File: src/rtl/fetch_unit.sv
// fetch_unit: prefetching instruction fetch stage with a variable-latency memory port,
// an in-order {pc, instr} queue toward decode, and redirect flushing of in-flight fetches.
module fetch_unit #(
    parameter int              XLEN            = 32,
    parameter int              DEPTH           = 4,
    parameter int              MAX_OUTSTANDING = 2,
    parameter logic [XLEN-1:0] RESET_PC        = '0
) (
    input  logic            clk,
    input  logic            reset,
    output logic            imem_req_valid,
    input  logic            imem_req_ready,
    output logic [XLEN-1:0] imem_req_addr,
    input  logic            imem_rsp_valid,
    input  logic [31:0]     imem_rsp_data,
    input  logic            redirect_valid,
    input  logic [XLEN-1:0] redirect_pc,
    output logic            instr_valid,
    input  logic            instr_ready,
    output logic [31:0]     instr_out,
    output logic [XLEN-1:0] instr_pc,
    output logic [XLEN-1:0] pc_debug
);
    localparam int QW = $clog2(DEPTH);
    localparam int OW = MAX_OUTSTANDING > 1 ? $clog2(MAX_OUTSTANDING) : 1;
    localparam int CW = $clog2(DEPTH + 1) + 1;

    logic [XLEN-1:0] fetch_pc;
    logic [XLEN-1:0] q_pc    [DEPTH];
    logic [31:0]     q_instr [DEPTH];
    logic [XLEN-1:0] fl_pc   [MAX_OUTSTANDING];
    logic [QW-1:0]   q_head, q_tail;
    logic [OW-1:0]   fl_head, fl_tail;
    logic [CW-1:0]   occupancy, outstanding, discard;
    logic            req_fire, rsp_keep, pop;

    function automatic logic [OW-1:0] fl_next(input logic [OW-1:0] p);
        return (p == OW'(MAX_OUTSTANDING - 1)) ? '0 : p + 1'b1;
    endfunction

    // Credit check: every non-discarded in-flight fetch already owns a queue slot.
    assign imem_req_valid = reset && !redirect_valid && outstanding < CW'(MAX_OUTSTANDING)
                            && occupancy + outstanding - discard < CW'(DEPTH);
    assign imem_req_addr  = fetch_pc;
    assign pc_debug       = fetch_pc;
    assign req_fire       = imem_req_valid && imem_req_ready;
    assign rsp_keep       = imem_rsp_valid && discard == '0 && !redirect_valid;
    assign instr_valid    = occupancy != '0;
    assign pop            = instr_valid && instr_ready;
    assign instr_out      = q_instr[q_head];
    assign instr_pc       = q_pc[q_head];

    always_ff @(posedge clk or negedge reset) begin
        if (!reset) begin
            fetch_pc    <= RESET_PC;
            q_head      <= '0;
            q_tail      <= '0;
            fl_head     <= '0;
            fl_tail     <= '0;
            occupancy   <= '0;
            outstanding <= '0;
            discard     <= '0;
            for (int i = 0; i < DEPTH; i++) begin
                q_pc[i]    <= '0;
                q_instr[i] <= '0;
            end
            for (int i = 0; i < MAX_OUTSTANDING; i++) fl_pc[i] <= '0;
        end else begin
            if (req_fire) begin
                fl_pc[fl_tail] <= fetch_pc;
                fl_tail        <= fl_next(fl_tail);
            end
            if (imem_rsp_valid) fl_head <= fl_next(fl_head);
            outstanding <= outstanding + CW'(req_fire) - CW'(imem_rsp_valid);
            if (rsp_keep) begin
                q_pc[q_tail]    <= fl_pc[fl_head];
                q_instr[q_tail] <= imem_rsp_data;
            end
            if (redirect_valid) begin
                fetch_pc  <= redirect_pc & ~XLEN'(3);
                q_head    <= '0;
                q_tail    <= '0;
                occupancy <= '0;
                // Everything still in flight after this cycle belongs to the old path.
                discard   <= outstanding - CW'(imem_rsp_valid);
            end else begin
                if (req_fire) fetch_pc <= fetch_pc + XLEN'(4);
                q_tail    <= q_tail + QW'(rsp_keep);
                q_head    <= q_head + QW'(pop);
                occupancy <= occupancy + CW'(rsp_keep) - CW'(pop);
                discard   <= discard - CW'(imem_rsp_valid && discard != '0);
            end
        end
    end
endmodule

File: config.mk
export PLATFORM = asap7
export DESIGN_NAME = fetch_unit
export DESIGN_NICKNAME = d
export VERILOG_FILES = /design/src/rtl/fetch_unit.sv
export SDC_FILE = /design/constraint.sdc
export NUM_CORES = 1
export LEC_CHECK = 0
export ABC_AREA = 1
export ABC_CLOCK_PERIOD_IN_PS = 800
export BUFFER_PORTS_ARGS = -buffer_cell BUFx2_ASAP7_75t_R
export CAP_MARGIN = 20
export CORE_AREA = 1 1 22.3 22.5
export CORNER = BC
export DETAILED_ROUTE_END_ITERATION = 6
export DIE_AREA = 0 0 23.3 23.5
export HOLD_SLACK_MARGIN = 2.0
export PLACE_DENSITY = 0.79
export SKIP_CTS_REPAIR_TIMING = 1
export SLEW_MARGIN = 40
export SYNTH_ARGS = -nofsm -noshare
export SYNTH_HDL_FRONTEND = slang
export SYNTH_SLANG_ARGS = --single-unit
File: constraint.sdc
# times in ps, capacitances in fF
create_clock -name clk -period 800 [get_ports clk]
set_input_delay 240 -clock clk [delete_from_list [all_inputs] [get_ports clk]]
set_output_delay 240 -clock clk [all_outputs]
set_load 1 [all_outputs]
## Yosys cells after proc, flatten, opt, wreduce, memory -nomap -nowiden

Cells that the tools add are included.

| word-level totals | value |
|---|---|
| register bits after elaboration | 370 |
| bits of input ports | 70 |
| output and inout port bits | 130 |
| word-level logic and storage cells | 82 |

| operators by class | value |
|---|---|
| add/sub/neg operators | 13 |
| $lt $le $gt $ge | 8 |
| muxes and demuxes | 24 |
| bitwise operators | 4 |
| reductions and logical operators | 15 |

Operators with widths:

| cell | count |
|---|---|
| $mux 32 | 11 |
| $bwmux 128 | 2 |
| $bmux 32 s2 | 2 |
| $bwmux 64 | 1 |
| $demux 32 s2 | 1 |
| $add 32x3->32 const B | 1 |
| $demux 32 s1 | 1 |
| $sub 4x1->4 | 4 |
| $logic_and 1x1->1 | 10 |
| $add 4x1->4 | 2 |
| $mux 4 | 2 |
| $reduce_bool 4->1 | 2 |
| $ge 3x3->1 const B | 2 |
| $not 2->3 | 2 |
| $add 2x1->2 | 2 |
| $add 4x4->4 | 1 |
| $ge 2x2->1 const B | 2 |
| $logic_not 4->1 | 1 |
| $lt 4x2->1 const B | 1 |
| $lt 4x3->1 const B | 1 |
| $mux 2 | 2 |
| $not 1->2 | 2 |
| $sub 4x4->4 | 1 |
| $lt 3x1->1 const B | 1 |
| other kinds (5) | 7 |

## Depth between registers and ports, before layout

Gate-level depths: netlist of the first run.

| logic depth | value |
|---|---|
| depth after elaboration | 7 |
| depth in mapped cells | 15 |
| gate-level depth less buffers | 15 |

## Worst setup path before layout of the first run

Ideal clock, no wire load.

| timing | value |
|---|---|
| path type | input port to output port |
| start point | input redirect_valid |
| end point | output imem_req_valid |
| data arrival time | 317.4 ps |
| setup slack | 242.6 ps |
| cell stages on the path | 4 |
| cell sequence | BUFx6f > OR5x1 > NOR2x2 > AND2x2 |

| between the ends | value |
|---|---|
| longest elaborated chain between the ends | 4 |

RTL lines:

| element | RTL line | text |
|---|---|---|
| from (decl) | 16 | `input logic redirect_valid,` |
| $logic_not 1->1 | 42 | `assign imem_req_valid = reset && !redirect_valid && outstanding < CW'(MAX_OUTSTANDING)` |
| $logic_and 1x1->1 (2 in a row) | 42 |  |
| $logic_and 1x1->1 | 43 | `&& occupancy + outstanding - discard < CW'(DEPTH);` |
| to (decl) | 11 | `output logic imem_req_valid,` |

No other way between the ends.

## Worst setup path after layout of the first run

| timing | value |
|---|---|
| start point | input reset |
| end point | output imem_req_valid |

| between the ends | value |
|---|---|
| longest elaborated chain between the ends | 3 |

RTL lines:

| element | RTL line | text |
|---|---|---|
| from (decl) | 10 | `input logic reset,` |
| $logic_and 1x1->1 (2 in a row) | 42 |  |
| $logic_and 1x1->1 | 43 |  |

No other way between the ends.

==> flow_summary.json, run 1 <==
{
  "critical_path_required_ps": 560,
  "worstPathMaxFanout": 98,
  "first_iter_violations": 562,
  "dp_hpwl_microns": 3280,
  "start_kind": "input pin",
  "cts_buffer_depth": 3,
  "reg2reg_depth": 14,
  "crit_family": "simple AND/OR/NAND/NOR gates",
  "utilization_pct": 66.9,
  "r2r-end": "outstanding[3]$_DFF_PN0_",
  "grt_pass1_wl_microns": 8190,
  "seq_area_sq_um": 135,
  "ys_ff_latch": 356,
  "vdd.ir_drop.worst_mv": 4.13,
  "outcome": "finished, final reports clean",
  "setup_viol": 0,
  "drcViolationCount": 0,
  "cts_tree": "built",
  "rsz0062_at_grt": "no",
  "multiInputGateArea_sq_um": 116,
  "yosys.cell_types.count": 40,
  "syn_area_per_cell_sq_um": 0.145,
  "slowest_stage": "OR5x1",
  "finalNonFillerCells": 2452,
  "crit_chain": "BUFx8, INVx1, OR5x1, NOR2x2, AND2x2, BUFx2",
  "drive_gt1_share_pct": 15.4,
  "internal_power_mw": 1.62,
  "crit_end": "imem_req_valid",
  "grt_pass1_vias": 16376,
  "drtAntennaViolNets": 0,
  "areaGrowthSynthToFinish_pct": 12.8,
  "dieHeight_microns": 23.5,
  "synth_warnings": 1,
  "fill_cells": 2361,
  "cp.arrival_ps": 409,
  "relSlewSlack_pct": 44.5,
  "hold_viol_final": 0,
  "yosysSeqAreaShare_pct": 50.3,
  "viasPerCell": 7.21,
  "grt_use_total_pct": 11.1,
  "grt_start_max_net_pins": 128,
  "synth-async-reset-ratio_pct": 100,
  "clock_latency_ps": 68,
  "placedCellCount": 2417,
  "critPathKind": "in2out",
  "swShare_pct": 34.7,
  "synth_area_sq_um": 268,
  "num_io_pins": 200,
  "p_clk_share_pct": 17.9,
  "dr_total_vias": 17682,
  "dieArea_sq_um": 548,
  "htree_levels": 1,
  "layout.nets": 2363,
  "path_clk_slew_ps": 17,
  "startpoint": "reset",
  "diodes": 0,
  "total_leakage_power_nw": 157,
  "path_buf_inv": 3,
  "synthFlopType": "DFFASRHQNx1",
  "die_x_microns": 23.3,
  "reg2reg_slack_ps": 332,
  "r2r-start": "outstanding[1]$_DFF_PN0_",
  "port-buffer-count": 191,
  "cp.depth": 6,
  "synthCells": 1849,
  "switchingPower_mw": 0.862,
  "cts_buffers": 19,
  "tns_ps": 0,
  "core_area_sq_um": 453,
  "cts.sinks": 356,
  "wire_per_inst_microns": 2.08,
  "tightest_slew_ps": 178,
  "maxCapViolCount": 0,
  "skew_ps": 6.19,
  "routabilityCongestion": 0.557,
  "min_period_ps": 649,
  "power_density_mw_per_mm2": 8200,
  "end_kind": "output port",
  "grt.overflow.total": 0,
  "timing.hold.ws_ps": 38.2,
  "drv_slew": 0,
  "rows": 79,
  "cts_root_buffer": "BUFx8",
  "timing.fmax_mhz": 1540,
  "combPwrFrac_pct": 43.2,
  "initial_utilization_pct": 59.3,
  "fin_crit_sh_pct": 81.1,
  "slowest_delay_ps": 40,
  "pwr-share-seq_pct": 38.9,
  "hold_path_class": "reg2reg",
  "dr.pass1.iters": 4,
  "drt_wl_total_microns": 5090
}
==> state kept, by name, indices dropped and copies added, names as in the netlist <==
register	count
fl_head	1
q_head	2
outstanding	4
fl_tail	1
q_instr	128
q_tail	2
occupancy	4
fl_pc	60
imem_req_addr	30
q_pc	120
discard	4
==> power groups by stage <==
stage	combinational [mW]	clock (mW)	sequential, mW
CTS	1.07	0.449	0.967
global route	1.13	0.466	0.975
detailed placement	1.07	0	0.981
floorplan	0.865	0	0.967
global placement	1.05	0	0.978
finish	1.07	0.445	0.965
==> per-stage QoR <==
step                setup WS [ps]  area, sq um  power [mW]
floorplan                     243          284        1.83
global placement              166          292        2.03
detailed placement            175          293        2.05
CTS                           164          300        2.49
global route                  143          303        2.57
finish                        151          303        2.48
==> metal layers <==
layer	track usage, %	wire length [microns]
M2	27.3	1840
M3	23.1	2560
M4	2.58	587
M5	1.41	104
M6	0	0
M7	0	0
==> cells in the mapped netlist (13+ instances only) <==
| master | count | share of area, % |
|---|---|---|
| BUFx3 | 29 | 0.95 |
| DFFASRHQNx1 | 356 | 50 |
| AOI22x1 | 18 | 0.98 |
| OAI21x1 | 30 | 1.3 |
| INVx1 | 92 | 1.5 |
| NAND2x1 | 96 | 3.1 |
| AO21x1 | 574 | 19 |
| NOR2x1 | 369 | 12 |
| BUFx2 | 127 | 3.4 |
| XOR2x2 | 24 | 1.4 |
| AO21x2 | 30 | 1.1 |
| AND3x1 | 18 | 0.59 |
| AND2x2 | 13 | 0.42 |
==> how the worst min path moves through the flow <==
stage / start / to / slack (ps) / depth (start not counted)
2_1_floorplan: imem_req_addr[13]$_DFFE_PN0P_ / imem_req_addr[13]$_DFFE_PN0P_ / 37 / 1
6_report: imem_req_addr[13]$_DFFE_PN0P_ / imem_req_addr[13]$_DFFE_PN0P_ / 38 / 1
4_1_cts: imem_req_addr[13]$_DFFE_PN0P_ / imem_req_addr[13]$_DFFE_PN0P_ / 39 / 1
3_5_place_dp: imem_req_addr[13]$_DFFE_PN0P_ / imem_req_addr[13]$_DFFE_PN0P_ / 39 / 1
3_3_place_gp: imem_req_addr[13]$_DFFE_PN0P_ / imem_req_addr[13]$_DFFE_PN0P_ / 38 / 1
5_1_grt: imem_req_addr[13]$_DFFE_PN0P_ / imem_req_addr[13]$_DFFE_PN0P_ / 39 / 1
==> logic make-up after synthesis <==
| family | count (synthesis) | synth area share [%] |
|---|---|---|
| other | 2 | 0.0326 |
| AOI/OAI and AO/OA | 673 | 23.1 |
| adders and majority gates | 5 | 0.380 |
| xor gates and xnor gates | 28 | 1.68 |
| buffers and inverters | 261 | 6.59 |
| and+or+nand+nor | 524 | 17.9 |
| DFF | 356 | 50.3 |
==> cell usage in the layout (no fill, tap or decap), types with 2 or more instances in the layout <==
| master | n |
|---|---|
| INVx1 | 90 |
| INVx3 | 3 |
| OR3x1 | 2 |
| NOR2x1 | 369 |
| DFFASRHQNx1 | 356 |
| TIEHIx1 | 356 |
| AND4x1 | 2 |
| AND2x2 | 11 |
| AOI21x1 | 9 |
| BUFx8 | 7 |
| NAND3x2 | 4 |
| BUFx2 | 192 |
| NAND3x1 | 5 |
| NAND2x2 | 3 |
| BUFx6f | 4 |
| FAx1 | 5 |
| XOR2x2 | 24 |
| OA21x2 | 5 |
| TIELOx1 | 6 |
| AO22x1 | 2 |
| OA22x2 | 4 |
| AND3x4 | 3 |
| BUFx16f | 30 |
| AND3x1 | 16 |
| BUFx3 | 12 |
| INVx4 | 2 |
| AO21x2 | 30 |
| AO21x1 | 574 |
| AND2x4 | 3 |
| NOR2x2 | 5 |
| NOR3x2 | 2 |
| AOI22x1 | 18 |
| INVx2 | 5 |
| OAI21x1 | 30 |
| NAND2x1 | 96 |
| XNOR2x2 | 3 |
==> layout make-up <==
class / instances / share of cell area (%)
Sequential cell: 356 / 44.6
Tap cell: 158 / 1.52
Tie cell: 362 / 5.23
Clock inverter: 3 / 0.154
Clock buffer: 24 / 2.09
Inverter: 98 / 1.48
Timing Repair Buffer: 221 / 6.65
Multi-Input combinational cell: 1230 / 38.3
Power figures use the tool's default switching activity.
==> inputs of run 2 (changes only) <==
--- a/config.mk
+++ b/config.mk
@@ -6,7 +6,7 @@
 export NUM_CORES = 1
 export LEC_CHECK = 0
 export ABC_AREA = 1
-export ABC_CLOCK_PERIOD_IN_PS = 800
+export ABC_CLOCK_PERIOD_IN_PS = 630
 export BUFFER_PORTS_ARGS = -buffer_cell BUFx2_ASAP7_75t_R
 export CAP_MARGIN = 20
 export CORE_AREA = 1 1 22.3 22.5
==> constraint.sdc (replaced) <==
# times in ps, capacitances in fF
create_clock -name clk -period 630 [get_ports clk]
set_input_delay 189 -clock clk [delete_from_list [all_inputs] [get_ports clk]]
set_output_delay 189 -clock clk [all_outputs]
set_load 1 [all_outputs]
==> run 2 against run 1 <==
Against the previous run:
- combinational power increased by 27%
- setup slack got worse by 77 ps
- cell area decreased by 0.11%
- highest routed layer unchanged
- critical path type unchanged
- global-route usage about the same
- sequential power increased by 26%
==> flow_summary.json, run 2 (synthesized netlist as in run 1, its figures left out) <==
{
  "dp_hpwl_microns": 3300,
  "timing.final.ws_setup_ps": 74.4,
  "hold_path_class": "reg2reg",
  "end_kind": "output port",
  "dpl_cell_area_sq_um": 294,
  "min_period_ps": 556,
  "worstHoldStart": "imem_req_addr[13]$_DFFE_PN0P_",
  "grt_start_max_net_pins": 127,
  "grt.overflow.total": 0,
  "worstPathMaxFanout": 73,
  "dieHeight_microns": 23.5,
  "slowest_delay_ps": 41,
  "power_density_mw_per_mm2": 10500,
  "routabilityCongestion": 0.564,
  "viasPerCell": 7.17,
  "largest_register": "q_instr",
  "outcome": "finished, final reports clean",
  "maxCapViolCount": 0,
  "total_leakage_power_nw": 156,
  "worstHoldPathCells": 1,
  "crit_chain": "BUFx8, INVx1, OR5x1, NOR2x2, AND2x2, BUFx2",
  "placedCellCount": 2422,
  "dr.pass1.iters": 4,
  "grt_pass1_wl_microns": 8170,
  "pwr-share-seq_pct": 38.5,
  "cp.depth": 6,
  "dpl_worst_slack_ps": 107,
  "htree_levels": 1,
  "relSlewSlack_pct": 36.6,
  "largest_register_ff_count": 128,
  "areaGrowthSynthToFinish_pct": 12.7,
  "combPwrFrac_pct": 42.7,
  "cts_buffers": 19,
  "final_cell_mix": "574 x AO21x1, 369 x NOR2x1, 356 x DFFASRHQNx1, 356 x TIEHIx1, 194 x BUFx2",
  "rsz0062_at_grt": "no",
  "die_x_microns": 23.3,
  "core_area_sq_um": 453,
  "grt_pass1_vias": 16517,
  "clock_latency_ps": 71,
  "crit_family": "simple AND/OR/NAND/NOR gates",
  "hold_viol_final": 0,
  "reg2reg_depth": 14,
  "start_kind": "input pin",
  "seq_area_sq_um": 135,
  "fill_cells": 2387,
  "dr_total_vias": 17629,
  "drtAntennaViolNets": 0,
  "first_iter_violations": 412,
  "num_io_pins": 200,
  "diodes": 0,
  "finalNonFillerCells": 2459,
  "timing.fmax_mhz": 1800,
  "switchingPower_mw": 1.11,
  "reg.largest.list": "q_instr x128, q_pc x120, fl_pc x60",
  "fin_crit_sh_pct": 88.2,
  "path_clk_slew_ps": 16,
  "startpoint": "reset",
  "critPathKind": "in2out",
  "setup_viol": 0,
  "internal_power_mw": 2.08,
  "cts_root_buffer": "BUFx8",
  "path_buf_inv": 3,
  "rows": 79,
  "critical_path_required_ps": 441,
  "wire_per_inst_microns": 2.05,
  "skew_ps": 8.93,
  "slowest_stage": "OR5x1",
  "port-buffer-count": 191,
  "grt_use_total_pct": 11.0,
  "tightest_slew_ps": 203,
  "drv_slew": 0,
  "stdcell_area_sq_um": 303,
  "cts_tree": "built",
  "drive_gt1_share_pct": 15.7,
  "cts_buffer_depth": 3,
  "cp.arrival_ps": 367,
  "layout.nets": 2363,
  "p_clk_share_pct": 18.8,
  "r2r-start": "outstanding[1]$_DFF_PN0_",
  "p_total_mw": 3.18,
  "multiInputGateArea_sq_um": 116,
  "tns_ps": 0,
  "vdd.ir_drop.worst_mv": 5.83,
  "drcViolationCount": 0,
  "initial_utilization_pct": 59.3,
  "final_common_cell": "AO21x1",
  "drt_wl_total_microns": 5050,
  "swShare_pct": 34.7,
  "cts.sinks": 356,
  "dieArea_sq_um": 548
}
-- run 2: cell types whose count changed in the layout (fill, tap and decap cells not counted), moves of 2 or more --
cell / change
BUFx6f: +6
BUFx12: +2
BUFx16f: -6
INVx4: +2
BUFx2: +2
-- run 2: stage by stage --
stage | hold slack (ps) | util (%)
2_1_floorplan | 36.9 | -
3_3_place_gp | 37.9 | 64.6
3_5_place_dp | 38.2 | 65.0
4_1_cts | 38.4 | 66.6
5_1_grt | 40.3 | 66.8
6_report | 38.0 | 66.8
-- run 2: final timing paths --
kind                                                 end  slack (ps)
setup / recovery                          imem_req_valid          74
hold / removal             imem_req_addr[13]$_DFFE_PN0P_          38
setup reg to reg                outstanding[3]$_DFF_PN0_         193
hold reg to reg            imem_req_addr[13]$_DFFE_PN0P_          38
max in group asynchronous        q_instr[17]$_DFFE_PN0P_         338
min in group asynchronous   imem_req_addr[4]$_DFFE_PN0P_         120
-- run 2: layout make-up --
class / count / area share (%)
Inverter: 98 / 1.48
Tap cell: 158 / 1.52
Multi-Input combinational cell: 1230 / 38.4
Tie cell: 362 / 5.23
Timing Repair Buffer: 221 / 6.35
Sequential cell: 356 / 44.6
Clock inverter: 7 / 0.212
Clock buffer: 27 / 2.24
-- run 2: power by group through the flow --
stage	clock, mW	sequential (mW)	combinational [mW]
floorplan	0	1.23	1.10
global placement	0	1.24	1.33
detailed placement	0	1.24	1.36
CTS	0.605	1.23	1.36
global route	0.627	1.24	1.43
finish	0.599	1.22	1.36
-- run 2: routing by layer --
layer,wire length [microns],track usage (%)
M7,0,0
M6,0,0
M5,109,1.63
M4,618,2.45
M3,2540,23.4
M2,1780,26.7
==> inputs of run 3 (changes only) <==
--- a/config.mk
+++ b/config.mk
@@ -5,14 +5,13 @@
 export SDC_FILE = /design/constraint.sdc
 export NUM_CORES = 1
 export LEC_CHECK = 0
-export ABC_AREA = 1
 export ABC_CLOCK_PERIOD_IN_PS = 630
 export BUFFER_PORTS_ARGS = -buffer_cell BUFx2_ASAP7_75t_R
 export CAP_MARGIN = 20
-export CORE_AREA = 1 1 22.3 22.5
+export CORE_AREA = 1 1 22.4 22.6
 export CORNER = BC
 export DETAILED_ROUTE_END_ITERATION = 6
-export DIE_AREA = 0 0 23.3 23.5
+export DIE_AREA = 0 0 23.4 23.6
 export HOLD_SLACK_MARGIN = 2.0
 export PLACE_DENSITY = 0.79
 export SKIP_CTS_REPAIR_TIMING = 1
==> constraint.sdc (replaced) <==
# times in ps, capacitances in fF
create_clock -name clk -period 630 [get_ports clk]
set_input_delay 94.5 -clock clk [delete_from_list [all_inputs] [get_ports clk]]
set_output_delay 94.5 -clock clk [all_outputs]
set_load 1 [all_outputs]
==> run 3 against run 2 <==
Against the previous run:
- fmax is 16% higher
- cell area is 1.3% higher
- via count is 4.1% higher
- die area is 0.86% higher
- worst hold slack worse by 12 ps
- clock-buffer cell count is 2 higher
- core utilization is 0.52 points higher
- total power is 1.4% higher
- first-iteration DRC count is 7.0% higher
- sequential share of layout area is 0.57 points lower
- synthesized area is 1.3% higher
- clock skew is 1.0 ps lower
- critical endpoint unchanged
- largest power group unchanged
- highest routed layer unchanged
==> flow_summary.json, run 3 <==
{
  "outcome": "finished, final reports clean",
  "initial_utilization_pct": 59.8,
  "stdcell_area_sq_um": 306,
  "synth_area_sq_um": 272,
  "drt_wl_total_microns": 5170,
  "slowest_delay_ps": 72,
  "synth-async-reset-ratio_pct": 100,
  "routabilityCongestion": 0.576,
  "final_common_cell": "AO21x1",
  "min_period_ps": 481,
  "layout.nets": 2445,
  "die_x_microns": 23.4,
  "grt.overflow.total": 0,
  "grt_start_max_net_pins": 143,
  "end_kind": "output port",
  "synth-compound-area-share_pct": 21.0,
  "areaGrowthSynthToFinish_pct": 12.7,
  "diodes": 0,
  "wire_per_inst_microns": 2.03,
  "path_clk_slew_ps": 14,
  "relSlewSlack_pct": 25.9,
  "maxCapViolCount": 0,
  "finalNonFillerCells": 2541,
  "fin_crit_sh_pct": 76.3,
  "power_density_mw_per_mm2": 10500,
  "cts.sinks": 356,
  "slowest_stage": "DFFASRHQNx1",
  "hold_viol_final": 0,
  "port-buffer-count": 191,
  "synth_warnings": 1,
  "drive_gt1_share_pct": 19.1,
  "largest_register": "q_instr",
  "dpl_cell_area_sq_um": 296,
  "tns_ps": 0,
  "cts_tree": "built",
  "setup_viol": 0,
  "skew_ps": 7.91,
  "placedCellCount": 2500,
  "yosys.cell_types.count": 37,
  "yosysSeqAreaShare_pct": 49.6,
  "ys_top_cells_by_area": "DFFASRHQNx1 50%, AO21x1 13%, NOR2x1 10%",
  "reg.largest.list": "q_instr x128, q_pc x120, fl_pc x60",
  "total_leakage_power_nw": 159,
  "synth_comb_area_leader": "compound AO/OA/AOI/OAI gates",
  "dieArea_sq_um": 552,
  "ys_ff_latch": 356,
  "dieHeight_microns": 23.6,
  "cpMostUsedCell": "FAx1",
  "drcViolationCount": 0,
  "dp_hpwl_microns": 3380,
  "critical_path_required_ps": 536,
  "drv_slew": 0,
  "core_area_sq_um": 455,
  "viasPerCell": 7.22,
  "htree_levels": 1,
  "yosysTopAreaCell": "DFFASRHQNx1",
  "num_io_pins": 200,
  "synthCells": 1949,
  "cts_root_buffer": "BUFx8",
  "critPathKind": "reg2out",
  "first_iter_violations": 441,
  "rsz0062_at_grt": "no",
  "tightest_slew_ps": 237,
  "synth_xor_area_share_pct": 1.77,
  "cp.arrival_ps": 386,
  "synth_top_cells_by_count": "401 x AO21x1, 356 x DFFASRHQNx1, 323 x NOR2x1",
  "dpl_worst_slack_ps": 195,
  "synth_top_area_share_pct": 49.6,
  "final_cell_mix": "401 x AO21x1, 356 x DFFASRHQNx1, 356 x TIEHIx1, 323 x NOR2x1, 204 x INVx1",
  "largest_register_ff_count": 128,
  "syn_area_per_cell_sq_um": 0.140,
  "cts_buffers": 20,
  "vdd.ir_drop.worst_mv": 6.80,
  "start_kind": "register",
  "timing.fmax_mhz": 2080,
  "grt_use_total_pct": 11.0,
  "clock_latency_ps": 71,
  "grt_pass1_vias": 16940,
  "hold_path_class": "in2async",
  "timing.final.ws_setup_ps": 149,
  "crit_family": "simple AND/OR/NAND/NOR gates",
  "cts_buffer_depth": 3,
  "synthFlopType": "DFFASRHQNx1",
  "crit_chain": "FAx1, INVx1, AO21x1, OAI21x1, FAx1, AND4x1, AND3x1, AND2x2, BUFx2",
  "path_buf_inv": 2,
  "drtAntennaViolNets": 0,
  "grt_pass1_wl_microns": 8360,
  "worstPathMaxFanout": 14,
  "rows": 79,
  "dr.pass1.iters": 4,
  "yosysMostFrequentCell": "AO21x1",
  "dr_total_vias": 18347,
  "synthAdderAreaFrac_pct": 0.375,
  "synth-simple-area-share_pct": 19.0
}
## run 3: changes by cell type after synthesis, sizes merged, moves of 23 or more
cell and delta:
NOR2 -51, OAI21 -27, OA211 +67, XNOR2 +25, AO21 -202, XOR2 -23
INV +106, NAND2 +28, AOI21 +23, OA21 +62, AND3 +26
## run 3: per-stage QoR
step	utilization, %	hold slack [ps]	total power, mW
after floorplan	-	38.4	2.28
after global placement	65.0	39.5	2.58
after detailed placement	65.2	39.9	2.60
after CTS	67.0	23.3	3.23
after global routing	67.4	25.3	3.34
final	67.4	26.1	3.23
## run 3: logic make-up (layout without fill, tap and decap cells)
kind of cell    count (synthesis)  after routing
compound gates                594            594
simple gates                  577            577
buf+inv                       385            459
flops                         356            356
xor+xnor                       30             30
fa+ha+maj                       5              5
other cells                     2            362
## run 3: worst paths after layout
check                                               from  cells past startpoint  slack, ps                            end
worst min register to register     fl_pc[48]$_DFFE_PN0P_                      1         40          fl_pc[48]$_DFFE_PN0P_
worst max-delay path            outstanding[1]$_DFF_PN0_                      9        149                 imem_req_valid
max in group asynchronous                          reset                      2        489        q_instr[40]$_DFFE_PN0P_
worst min-delay path                               reset                      1         26       q_instr[122]$_DFFE_PN0P_
min in group clk                         redirect_pc[19]                      3         33  imem_req_addr[19]$_DFFE_PN0P_
worst max register to register  outstanding[1]$_DFF_PN0_                     11        190  imem_req_addr[12]$_DFFE_PN0P_
## run 3: layout make-up
cell class	count	area [sq um]
flip-flops and latches	356	135
repair buffers	220	18.6
clock buffers	29	7.67
multi-input cells	1206	115
inverters	204	8.92
tie cells	362	15.8
fillers	2391	149
clock inverters	6	0.744
well taps	158	4.61
## run 3: power breakdown
| group | internal, mW | switching, mW |
|---|---|---|
| clock network | 0.347 | 0.297 |
| registers | 1.01 | 0.142 |
| logic | 0.762 | 0.670 |
| total | 2.12 | 1.11 |
## run 3: layer usage
layer / GRT usage (%) / wire, microns / share of wire [%] / up-vias
M1: - / - / - / 6793
M2: 26.0 / 1820 / 35 / 10273
M3: 23.8 / 2630 / 51 / 1177
M4: 2.60 / 617 / 12 / 104
M5: 1.46 / 102 / 2.0 / 0
M6: 0 / 0 / 0 / 0
M7: 0 / 0 / 0 / -
